### src/rtl/ifu_fetch_buf.sv
// ifu_fetch_buf: fetch PC generator plus prefetch FIFO feeding decode.
// Define IFU_MISALIGN_CHK_EN to halt fetch on a misaligned redirect target.
module ifu_fetch_buf #(
  parameter int                ADDR_W   = 32,
  parameter int                DATA_W   = 32,
  parameter int                DEPTH    = 4,
  parameter logic [ADDR_W-1:0] RESET_PC = '0
) (
  input  logic              clk,
  input  logic              rst,
  output logic [ADDR_W-1:0] ifu_pc_o,
  input  logic [DATA_W-1:0] ifu_inst_i,
  input  logic              hold_i,
  input  logic              jump_en_i,
  input  logic [ADDR_W-1:0] jump_addr_i,
  output logic              ifu_valid_o,
  input  logic              ifu_ready_i,
  output logic [DATA_W-1:0] ifu_inst_o,
  output logic [ADDR_W-1:0] ifu_inst_pc_o,
  output logic              ifu_misalign_o
);

  localparam int PW = $clog2(DEPTH);
  localparam int CW = PW + 1;
  localparam logic [CW-1:0] FULL = CW'(DEPTH);

  logic [ADDR_W-1:0] pc_q, pc_d;
  logic [CW-1:0]     cnt_q, cnt_d;
  logic [PW-1:0]     rd_q, rd_d;
  logic [PW-1:0]     wr_q, wr_d;
  logic [ADDR_W-1:0] mem_pc_q   [DEPTH];
  logic [DATA_W-1:0] mem_inst_q [DEPTH];
  logic [ADDR_W-1:0] target;
  logic              halted;
  logic              push;
  logic              pop;

`ifdef IFU_MISALIGN_CHK_EN
  logic mis_q, mis_d;

  assign target = jump_addr_i;

  always_comb begin
    mis_d = mis_q;
    if (jump_en_i)
      mis_d = |jump_addr_i[1:0];
  end

  always_ff @(posedge clk or posedge rst) begin
    if (rst) mis_q <= 1'b0;
    else     mis_q <= mis_d;
  end

  assign halted         = mis_q;
  assign ifu_misalign_o = mis_q;
`else
  logic unused_addr_lo;

  assign unused_addr_lo = ^jump_addr_i[1:0];
  assign target         = {jump_addr_i[ADDR_W-1:2], 2'b00};
  assign halted         = 1'b0;
  assign ifu_misalign_o = 1'b0;
`endif

  assign ifu_valid_o = (cnt_q != '0);
  assign ifu_pc_o    = pc_q;

  assign push = !jump_en_i && !hold_i && !halted
             && (cnt_q != FULL);
  assign pop  = ifu_valid_o && ifu_ready_i && !jump_en_i;

  // Redirect flushes by snapping rd onto wr.
  always_comb begin
    pc_d  = pc_q;
    cnt_d = cnt_q + CW'(push) - CW'(pop);
    rd_d  = pop  ? rd_q + 1'b1 : rd_q;
    wr_d  = push ? wr_q + 1'b1 : wr_q;
    if (jump_en_i) begin
      pc_d  = target;
      cnt_d = '0;
      rd_d  = wr_q;
    end else if (push) begin
      pc_d = pc_q + ADDR_W'(4);
    end
  end

  always_ff @(posedge clk or posedge rst) begin
    if (rst) begin
      pc_q  <= RESET_PC;
      cnt_q <= '0;
      rd_q  <= '0;
      wr_q  <= '0;
    end else begin
      pc_q  <= pc_d;
      cnt_q <= cnt_d;
      rd_q  <= rd_d;
      wr_q  <= wr_d;
    end
  end

  always_ff @(posedge clk) begin
    if (push) begin
      mem_pc_q[wr_q]   <= pc_q;
      mem_inst_q[wr_q] <= ifu_inst_i;
    end
  end

  assign ifu_inst_o    = ifu_valid_o ? mem_inst_q[rd_q] : '0;
  assign ifu_inst_pc_o = ifu_valid_o ? mem_pc_q[rd_q]   : '0;

endmodule
### config.mk
export PLATFORM = asap7
export DESIGN_NAME = ifu_fetch_buf
export DESIGN_NICKNAME = d
export VERILOG_FILES = /design/src/rtl/ifu_fetch_buf.sv
export SDC_FILE = /design/constraint.sdc
export NUM_CORES = 1
export LEC_CHECK = 0
export BUFFER_PORTS_ARGS = -buffer_cell BUFx3_ASAP7_75t_R
export CELL_PAD_IN_SITES_DETAIL_PLACEMENT = 1
export CELL_PAD_IN_SITES_GLOBAL_PLACEMENT = 1
export CORE_UTILIZATION = 47
export CORNER = TC
export DETAILED_ROUTE_END_ITERATION = 10
export HOLD_SLACK_MARGIN = 12.0
export PLACE_DENSITY_LB_ADDON = 0.25
export SLEW_MARGIN = 40
export SYNTH_ARGS = -nofsm -noshare
export SYNTH_HDL_FRONTEND = slang
export SYNTH_SLANG_ARGS = --single-unit
### constraint.sdc
# times in ps, capacitances in fF
create_clock -name clk -period 350 [get_ports clk]
set_input_delay 52.5 -clock clk [delete_from_list [all_inputs] [get_ports clk]]
set_output_delay 52.5 -clock clk [all_outputs]
set_load 5 [all_outputs]
---- Word-level counts from Yosys, hierarchy flattened ----
Memories as Yosys holds them, arrays and structs flattened.
Cells that the tools add are included.
cells by class
  add/subtract/negate cells ............... 5
  $mul .................................... 0
  divide/modulo/power cells ............... 0
  $lt $le $gt $ge ......................... 0
  eq/ne operators ......................... 1
  shift-type cells ........................ 0
  muxes and demuxes ....................... 9
  bitwise logic cells ..................... 0
  reductions and logical operators ........ 9
operators by type and width
  cell                                                             count
  32-bit 2-to-1 mux                                                4
  32-bit by 3-bit adder with 32-bit output, second input constant  1
  2-bit by 1-bit adder with 2-bit output, second input constant    2
  1-bit logical AND                                                4
  2-bit 2-to-1 mux                                                 2
  2-bit nonzero test                                               2
  3-bit by 1-bit adder with 3-bit output                           1
  3-bit 2-to-1 mux                                                 1
  3-bit inequality test, second input constant                     1
  3-bit nonzero test                                               1
  3-bit by 1-bit subtractor with 3-bit output                      1
  1-bit logical NOT                                                2
  1-bit 2-to-1 mux                                                 2
storage, ports and cells
  register bits ........................... 39
  latch bits .............................. 0
  memory bits (writable) .................. 256
  ROM bits ................................ 0
  output and inout bits ................... 98
  memories kept ........................... 2
memory list
  memory      words  width  rd ports  clocked after Yosys merged registers in  wr ports  RTL line  source
  mem_inst_q  4      32     1         0                                        1         32        logic [DATA_W-1:0] mem_inst_q [DEPTH];
  mem_pc_q    4      32     1         0                                        1         31        logic [ADDR_W-1:0] mem_pc_q [DEPTH];

---- Logic depth before layout (Yosys ltp) ----
Gate-level depths: netlist of the first run.
  word-level depth ........................ 6
  mapped depth ............................ 9
  mapped depth without buffers ............ 7

---- Worst setup path before layout of the first run ----
No wires, ideal clock.
  path type ............................... flip-flop to flip-flop
  start point ............................. register pc_q[5], in the netlist ifu_pc_o[5]
  end point ............................... register pc_q[20], in the netlist ifu_pc_o[20]
  library setup time ...................... 20.8 ps
  data arrival time ....................... 307.7 ps
  data required time ...................... 329.2 ps
  slack ................................... 21.5 ps
  stages on the path, launching flop included .. 9
  path buffers ............................ 3
  clock period less this slack ............ 328.5 ps
  path through ............................ DFFASRHQNx1 > OR5x1 > BUFx6f > OR3x1 > BUFx6f > NOR2x1 > BUFx3 > AND5x1 > AO221x2
on the way
  word-level cells in the longest chain between the ends .. 3
RTL lines
  item                                      RTL line  source
  start: declaration                        27        logic [ADDR_W-1:0] pc_q, pc_d;
  start signal: assignment                  94        pc_q <= pc_d;
  32-bit by 3-bit adder with 32-bit output  83        pc_d = pc_q + ADDR_W'(4);
  32-bit 2-to-1 mux                         82        end else if (push) begin
  32-bit 2-to-1 mux                         78        if (jump_en_i) begin
Every way passes these cells. The select of a mux whose other input is x is not followed.
A chain may end at the register's enable or synchronous reset.

---- Worst setup path in the final report of the first run ----
  start point ............................. register rd_q[0]
  end point ............................... output port ifu_inst_o[9]
on the way
  word-level cells in the longest chain between the ends .. 2
RTL lines
  item                      RTL line  source
  start: declaration        29        logic [PW-1:0] rd_q, rd_d;
  start signal: assignment  96        rd_q <= rd_d;
  memory read 4 x 32 bit    -
  32-bit 2-to-1 mux         108       assign ifu_inst_o = ifu_valid_o ? mem_inst_q[rd_q] : '0;
  end: declaration          18        output logic [DATA_W-1:0] ifu_inst_o,
Every way passes these cells.

==> results of run 1 <==
worst max-delay path: stages (launching register included):
cell and delay, ps:
DFFASRHQNx1 67, BUFx6f 28, BUFx24 28, NAND2x2 13, OA211x2 38, OA21x2 25
BUFx3 23
kinds of logic after synthesis:
kind of cell / synth area share (%)
simple gates: 20.8
buf+inv: 8.90
xor+xnor: 0.642
flops: 43.2
other cells: 0.0438
compound gates: 26.3
fa+ha+maj: 0.102
worst max path at each step:
stage | depth (start not counted) | slack (ps) | from | end
final | 6 | -44 | rd_q[0] | ifu_inst_o[9]
after global routing | 6 | -58 | rd_q[0] | ifu_inst_o[9]
after CTS | 7 | -43 | rd_q[0] | ifu_inst_pc_o[26]
after detailed placement | 6 | 42 | cnt_q[0] | ifu_pc_o[13]
after global placement | 6 | 45 | ifu_pc_o[5] | ifu_pc_o[27]
after floorplan | 8 | 21 | ifu_pc_o[5] | ifu_pc_o[20]
per-layer routing:
| metal | vias up | part of all wire (%) | track usage [%] |
|---|---|---|---|
| M1 | 5948 | - | - |
| M2 | 8836 | 37 | 27.0 |
| M3 | 842 | 52 | 27.0 |
| M4 | 154 | 8.6 | 2.50 |
| M5 | 4 | 2.8 | 2.56 |
| M6 | 0 | 0.019 | 0 |
| M7 | - | 0 | 0 |
report_power, final:
part           switching [mW]  internal (mW)
combinational            1.49           1.72
clock                   0.351          0.474
sequential              0.293           1.78
final cells by class:
cell class                 instances  area [um^2]  area share [%]
clock buffer                      58         8.84            3.53
inverter                         170         7.45            2.97
tie                               42         1.84           0.733
timing repair buffer             438         43.6            17.4
tap                              152         4.43            1.77
multi-input combinational        985         97.6            39.0
clock inverter                     1        0.321           0.128
sequential                       285         86.3            34.5
Yosys cell counts:
cell type,instances,area [um^2]
AND4x1,8,0.816
AND2x2,76,6.65
OAI21x1,2,0.233
AO22x1,6,0.787
NOR3x1,3,0.481
DFFASRHQNx1,37,14.0
FAx1,1,0.204
OR2x2,8,0.700
BUFx3,4,0.350
AND3x1,7,0.612
BUFx2,131,9.55
OR4x1,10,1.02
AOI211x1,1,0.175
TIELOx1,1,0.0437
AO32x1,13,1.52
OA211x2,131,15.3
OR5x1,4,0.467
OR3x1,23,2.01
AO221x2,1,0.160
XOR2x2,2,0.321
NAND2x1,248,21.7
NOR2x1,74,6.47
AOI22x1,2,0.292
AO21x1,162,14.2
AO221x1,7,1.02
NAND3x1,1,0.160
BUFx6f,3,0.437
INVx1,170,7.44
DFFHQNx1,248,72.3
TIEHIx1,1,0.0437
OA21x2,185,18.9
AND5x1,4,0.467
XNOR2x2,6,0.962
what timing repair did:
item	4_1_cts	5_1_grt
endpoints found under the hold margin	200	6
gates cloned	15	4
hold buffers	191	6
pin swaps	15	34
endpoints found under the setup margin	63	63
setup buffers	8	4
resized for setup	157	45
stage by stage:
step / hold WS, ps / total power, mW / cell area (um^2) / cells
3_3_place_gp: 64.5 / 4.67 / 215 / 1844
2_1_floorplan: 60.3 / 4.21 / 202 / 1620
6_report: 19.2 / 6.10 / 250 / 2131
5_1_grt: 13.1 / 6.29 / 250 / 2131
4_1_cts: 12.1 / 5.99 / 247 / 2117
3_5_place_dp: 64.6 / 4.70 / 215 / 1844
flip-flops by register name, indices dropped and copies added (netlist names):
signal,cells
rd_q,2
ifu_pc_o,30
cnt_q,3
mem_pc_q,120
mem_inst_q,128
wr_q,2
==> flow_metrics.py, run 1 <==
metrics = {
    "timing": {
        "final_max_slew_viol_count": 0,
        "finalCritPeriodShare_pct": 113,
        "fin_crit_ps": 394,
        "timing.final.ws_setup_ps": -44.0,
        "rsz0062_at_grt": "true",
        "tns_ps": -2269,
        "hold_viol": 0,
        "max_freq_mhz": 2540,
        "finClkSkew_ps": 8.94,
        "worst_pin_slew_ps": 165,
        "finalSetupViolations": 62,
        "slew_headroom_pct": 48.6,
    },
    "worst_hold_path": {
        "holdCritStartpoint": "ifu_inst_i[26]",
        "whs_path_depth": 4,
        "hold_end": "mem_inst_q[2][26]",
        "hp-class": "input port to register",
    },
    "setup_path": {
        "crit_fanout": 16,
        "cp-end-kind": "primary output",
        "rrSetupSlack_ps": 8,
        "reg2reg_depth": 7,
        "crit_arrival_ps": 342,
        "rr_startpoint": "cnt_q[0]",
        "start_kind": "register",
        "required_ps": 298,
        "r2r_end": "ifu_pc_o[15]",
        "crit_type": "register to primary output",
    },
    "detailed_routing": {
        "drt_iter0_markers": 279,
        "wl_m2_um": 1940,
        "wl_um": 5280,
        "wl_per_cell_um": 2.48,
        "ant_nets": 0,
        "vias": 15784,
        "dr.pass1.iters": 4,
        "m4_length_um": 454,
        "drc_errors": 0,
        "viasPerCell": 7.41,
        "dr_wl_m3_um": 2740,
    },
    "yosys": {
        "yosys_register_bits": 285,
        "netlist_instances": 1580,
        "yosys_warnings": 1,
        "synth_area_um2": 200,
        "postSynthAreaPerCell_um2": 0.126,
        "ys_types": 33,
        "ys_seq_area_share_pct": 43.2,
    },
    "power_and_ir_drop": {
        "p_leak_nw": 223,
        "power_density_nw_per_um2": 24400,
        "vdd_drop_max_v": 0.00841,
    },
    "finish": {
        "antenna_cells": 0,
        "synthToLayoutAreaGrowth_pct": 25.4,
        "num-nets-final": 2029,
        "drive_gt1_share_pct": 47.6,
        "fillers": 3043,
        "final_util_pct": 59.3,
        "mostFrequentLayoutCell": "DFFHQNx1",
        "layout_common_cells": "DFFHQNx1, NAND2x1, BUFx2, OA21x2, INVx1",
    },
    "floorplan": {
        "start_util_pct": 47.3,
        "die_y_um": 22.6,
        "core_area_um2": 422,
        "num_io_pins": 167,
        "dieArea_um2": 511,
        "rows": 76,
        "die_w_um": 22.6,
    },
    "clocking": {
        "cts_tree": "done",
        "numCtsBuffers": 37,
        "cts.clk_slew.worst_paths_ps": 16,
        "insertion_delay_ps": 99,
        "cts_root_buf": "BUFx4",
        "clk_path_buf_depth": 3,
        "clock-sinks": 285,
        "htreeDepth": 2,
    },
    "global_routing": {
        "grt_usage_pct": 12.2,
        "grt_pass1_vias": 15111,
        "grt_max_degree": 64,
        "gr-total-overflow": 0,
        "grt_pass1_wl_um": 8010,
    },
    "placed_design": {
        "io_buffers": 159,
        "routabilityCongestion": 0.532,
        "dp_slack_ps": 42.0,
        "hpwl_um": 2830,
    },
    "run_status": {
        "violations": "negative setup slack",
        "status": "finished, violations left",
    },
    "run": {
        "max_cap_violations": 0,
    },
}
No activity file was read; power rests on OpenSTA's default activity.
==> run 2: changes to the inputs <==
Settings changed: BUFFER_PORTS_ARGS -buffer_cell BUFx3_ASAP7_75t_R to -buffer_cell BUFx2_ASAP7_75t_R, HOLD_SLACK_MARGIN 12.0 to unset.
==> flow_metrics.py, run 2 (synthesis results as in run 1) <==
metrics = {
    "run_status": {
        "status": "finished, violations left",
        "violations": "negative setup slack",
    },
    "setup_path": {
        "slowest_stage": "DFFASRHQNx1",
        "required_ps": 298,
        "crit_arrival_ps": 338,
        "worst_path_largest_cell_delay_ps": 64,
        "path_depth": 7,
        "crit_type": "register to primary output",
        "cp_top_family": "buffers and inverters",
        "crit_fanout": 8,
        "cp_common_cell": "BUFx6f",
        "crit_buf_inv": 4,
        "cp-end-kind": "primary output",
        "start_kind": "register",
        "reg2reg_depth": 7,
        "crit_chain": "BUFx6f -> BUFx16f -> BUFx12f -> NAND2x1 -> OA211x2 -> OA21x2 -> BUFx6f",
    },
    "detailed_routing": {
        "drc_errors": 0,
        "wl_per_cell_um": 2.48,
        "drt_iter0_markers": 282,
        "wl_um": 5080,
        "ant_nets": 0,
        "vias": 15230,
        "viasPerCell": 7.42,
        "dr.pass1.iters": 4,
        "dr_wl_m3_um": 2560,
        "m4_length_um": 464,
        "wl_m2_um": 1930,
    },
    "finish": {
        "layout_common_cells": "DFFHQNx1, NAND2x1, BUFx2, OA21x2, INVx1",
        "top_register": "mem_inst_q",
        "final_util_pct": 57.2,
        "antenna_cells": 0,
        "synthToLayoutAreaGrowth_pct": 20.8,
        "num-nets-final": 1942,
        "drive_gt1_share_pct": 44.7,
        "fin_area_um2": 241,
        "mostFrequentLayoutCell": "DFFHQNx1",
        "largest_register_ff_count": 128,
    },
    "floorplan": {
        "num_io_pins": 167,
        "die_y_um": 22.6,
        "dieArea_um2": 511,
        "core_area_um2": 422,
        "rows": 76,
        "die_w_um": 22.6,
        "start_util_pct": 47.3,
    },
    "worst_hold_path": {
        "whs_path_depth": 4,
        "hp-class": "input port to register",
    },
    "power_and_ir_drop": {
        "p_int_mw": 3.86,
        "p_clk_share_pct": 13.7,
        "power_density_nw_per_um2": 24500,
        "power.switching_mw": 2.07,
        "vdd_drop_max_v": 0.00911,
        "netSwitchingFraction_pct": 34.9,
        "p_leak_nw": 211,
        "comb_power_share_pct": 51.6,
        "seqPwrFrac_pct": 34.8,
    },
    "clocking": {
        "cts.clk_slew.worst_paths_ps": 15,
        "cts_root_buf": "BUFx4",
        "clk_path_buf_depth": 3,
        "insertion_delay_ps": 98,
        "numCtsBuffers": 37,
        "clock-sinks": 285,
        "htreeDepth": 2,
        "cts_tree": "done",
    },
    "timing": {
        "finalCritPeriodShare_pct": 112,
        "hold_slack_ps": 8.77,
        "fin_crit_ps": 391,
        "finalSetupViolations": 62,
        "hold_viol": 0,
        "slew_headroom_pct": 39.0,
        "timing.final.ws_setup_ps": -40.7,
        "final_max_slew_viol_count": 0,
        "tns_ps": -2133,
        "finClkSkew_ps": 6.82,
        "max_freq_mhz": 2560,
        "worst_pin_slew_ps": 195,
        "rsz0062_at_grt": "true",
    },
    "global_routing": {
        "grt_pass1_wl_um": 7680,
        "grt_max_degree": 67,
        "grt_usage_pct": 11.8,
        "grt_pass1_vias": 14626,
        "gr-total-overflow": 0,
    },
    "placed_design": {
        "placed_area_um2": 213,
        "hpwl_um": 2810,
        "routabilityCongestion": 0.527,
        "io_buffers": 159,
    },
    "run": {
        "max_cap_violations": 0,
    },
}
run 2: cell types whose count changed in the layout (fill, tap and decap cells not counted), sizes merged:
cell     change
BUF         -79
CKINVDC      -1
INV          +1
run 2: routing by layer:
layer	up-vias	track usage, %
M1	5781	-
M2	8490	26.1
M3	804	25.5
M4	149	2.92
M5	4	2.51
M6	2	0
M7	-	0
run 2: area by class of cell:
cell class	instances	area, um^2
clock buffers	66	8.94
clock inverters	1	0.0729
fillers	2992	181
inverters	170	7.48
multi-input cells	985	96.9
flip-flops and latches	285	86.3
well taps	152	4.43
tie cells	42	1.84
repair buffers	351	35.3
run 2: final timing paths:
| kind | endpoint | startpoint | slack [ps] |
|---|---|---|---|
| max | ifu_inst_o[23] | rd_q[0] | -41 |
| min | ifu_pc_o[7] | jump_addr_i[7] | 9 |
| max reg2reg | mem_inst_q[2][9] | cnt_q[0] | 10 |
| min reg2reg | mem_inst_q[3][14] | mem_inst_q[3][14] | 65 |
| max in group asynchronous | ifu_pc_o[25] | rst | 300 |
| min in group asynchronous | ifu_pc_o[5] | rst | 12 |
run 2: tightest hold or removal path: cells and delay by family:
kind / cells / cell delay, ps
compound gates: 2 / 35
buf+inv: 2 / 32
run 2: stage by stage:
stage	power, mW	setup slack [ps]	instances
2_1_floorplan	4.21	21.5	1620
3_3_place_gp	4.61	44.4	1849
3_5_place_dp	4.64	42.0	1849
4_1_cts	5.88	-39.6	2045
5_1_grt	6.12	-54.3	2052
6_report	5.92	-40.7	2052
run 2: power groups by stage:
stage	Clock [mW]	Sequential [mW]	Combinational, mW
CTS	0.817	2.05	3.00
finish	0.810	2.06	3.05
detailed placement	0	2.08	2.56
global route	0.850	2.08	3.18
floorplan	0	2.05	2.16
global placement	0	2.07	2.53
run 2: timing repair:
item | CTS | global route
resized for setup | 214 | 26
endpoints found under the hold margin | 191 | 5
hold buffers | 99 | 5
endpoints found under the setup margin | 63 | 63
cloned | 19 | 2
pin swaps | 9 | 24
setup buffers | 11 | 1
==> run 3: changes to the inputs <==
Settings changed: CORE_ASPECT_RATIO set to 0.8.
==> flow_metrics.py, run 3 (synthesis results as in run 1) <==
metrics = {
    "placed_design": {
        "routabilityCongestion": 0.548,
        "io_buffers": 159,
        "hpwl_um": 2790,
    },
    "timing": {
        "slew_headroom_pct": 54.3,
        "finClkSkew_ps": 8.08,
        "tns_ps": -1611,
        "finalCritPeriodShare_pct": 110,
        "fin_crit_ps": 384,
        "final_max_slew_viol_count": 0,
        "timing.final.ws_setup_ps": -33.9,
        "hold_viol": 0,
        "finalSetupViolations": 62,
        "rsz0062_at_grt": "true",
        "max_freq_mhz": 2600,
        "worst_pin_slew_ps": 146,
    },
    "floorplan": {
        "start_util_pct": 48.0,
        "core_area_um2": 416,
        "num_io_pins": 167,
        "rows": 67,
        "die_y_um": 20.4,
        "dieArea_um2": 512,
        "die_w_um": 25.0,
    },
    "run_status": {
        "violations": "negative setup slack",
        "status": "finished, violations left",
    },
    "global_routing": {
        "grt_pass1_vias": 13953,
        "m3_usage_pct": 23.0,
        "grt_max_degree": 65,
        "grt_usage_pct": 11.3,
        "gr-total-overflow": 0,
        "grtUsagem2_pct": 27.4,
        "top_usage_layer": "M2",
        "use_m4_pct": 2.02,
        "grt_pass1_wl_um": 7370,
    },
    "detailed_routing": {
        "ant_nets": 0,
        "drc_errors": 0,
        "wl_um": 4850,
        "vias": 14795,
        "wl_per_cell_um": 2.50,
        "dr.pass1.iters": 4,
        "drt_iter0_markers": 276,
        "viasPerCell": 7.63,
    },
    "clocking": {
        "numCtsBuffers": 17,
        "cts_root_buf": "BUFx8",
        "insertion_delay_ps": 85,
        "cts.clk_slew.worst_paths_ps": 17,
        "clock-sinks": 285,
        "cts_tree": "done",
        "htreeDepth": 1,
        "clk_path_buf_depth": 3,
    },
    "setup_path": {
        "crit_buf_inv": 4,
        "required_ps": 298,
        "cp-end-kind": "primary output",
        "slowest_stage": "DFFASRHQNx1",
        "worst_path_largest_cell_delay_ps": 68,
        "start_kind": "register",
        "crit_type": "register to primary output",
        "crit_fanout": 7,
        "crit_chain": "BUFx6f -> BUFx12f -> BUFx12f -> NAND2x2 -> OA211x2 -> OA21x2 -> BUFx6f",
        "cp_top_family": "buffers and inverters",
        "crit_arrival_ps": 331,
    },
    "worst_hold_path": {
        "hp-class": "input port to register",
    },
    "finish": {
        "final_util_pct": 56.4,
        "antenna_cells": 0,
        "layout_common_cells": "DFFHQNx1, NAND2x1, OA21x2, INVx1, AO21x1",
        "synthToLayoutAreaGrowth_pct": 17.5,
        "drive_gt1_share_pct": 41.7,
        "fillers": 2875,
        "top_register": "mem_inst_q",
        "mostFrequentLayoutCell": "DFFHQNx1",
        "num-nets-final": 1864,
        "largest_register_ff_count": 128,
    },
    "power_and_ir_drop": {
        "p_leak_nw": 207,
        "power_density_nw_per_um2": 24800,
        "vdd_drop_max_v": 0.00803,
    },
    "run": {
        "max_cap_violations": 0,
    },
}
run 3: cell types whose count changed in the layout (fill, tap and decap cells not counted), sizes merged:
cell     before  now
BUF         417  319
CKINVDC       0    1
INV         171  172
run 3: worst register-to-register path: cells and delay by family, from the launching register on:
| family | cells | stage delay [ps] |
|---|---|---|
| AO/OA/AOI/OAI | 2 | 60 |
| buffers and inverters | 2 | 64 |
| flip-flops | 1 | 75 |
| AND/OR/NAND/NOR | 3 | 123 |
run 3: repair_timing:
item,in CTS,in global routing
setup endpoints to repair,63,63
hold buffers,41,8
resized for setup,172,47
cloned,16,2
hold endpoints to repair,73,8
pin swaps,19,18
setup buffers,8,6
run 3: cell type report:
cell class / count / area (um^2) / share of cell area (%)
clock buffer: 26 / 6.14 / 2.62
clock inverter: 3 / 0.510 / 0.217
inverter: 170 / 7.45 / 3.17
multi-input combinational: 985 / 96.8 / 41.2
sequential: 285 / 86.3 / 36.8
tap: 134 / 3.91 / 1.67
tie: 42 / 1.84 / 0.783
timing repair buffer: 293 / 31.7 / 13.5
run 3: path summary, 6_finish.rpt:
check	start	to	slack [ps]	cells past startpoint
min in group asynchronous	rst	ifu_pc_o[3]	8	3
max	rd_q[0]	ifu_inst_o[26]	-34	7
min	jump_addr_i[13]	ifu_pc_o[13]	6	3
min reg2reg	mem_inst_q[3][25]	mem_inst_q[3][25]	65	2
max in group asynchronous	rst	ifu_pc_o[25]	302	3
max reg2reg	cnt_q[0]	mem_pc_q[2][17]	12	7
run 3: stage by stage:
step / cell area, um^2 / worst slack, ps / instances / total power [mW] / hold slack (ps)
floorplan: 202 / 21.5 / 1620 / 4.21 / 60.3
global placement: 213 / 39.6 / 1828 / 4.60 / 64.5
detailed placement: 213 / 34.3 / 1828 / 4.63 / 64.7
CTS: 232 / -33.9 / 1922 / 5.74 / 0.274
global route: 235 / -46.7 / 1938 / 6.01 / 0.857
finish: 235 / -33.9 / 1938 / 5.82 / 5.59
run 3: where the power goes:
part           internal, mW  switching [mW]  total, mW
clock network         0.365           0.345      0.710
registers              1.78           0.282       2.06
logic                  1.63            1.42       3.05
total                  3.77            2.05       5.82
run 3: layer usage:
metal | part of all wire (%) | vias to the layer above | routed length, um
M5 | 3.4 | 2 | 166
M6 | 0 | 0 | 0
M4 | 8.3 | 139 | 403
M2 | 41 | 8329 | 1980
M3 | 47 | 717 | 2300
M1 | - | 5608 | -
M7 | 0 | - | 0
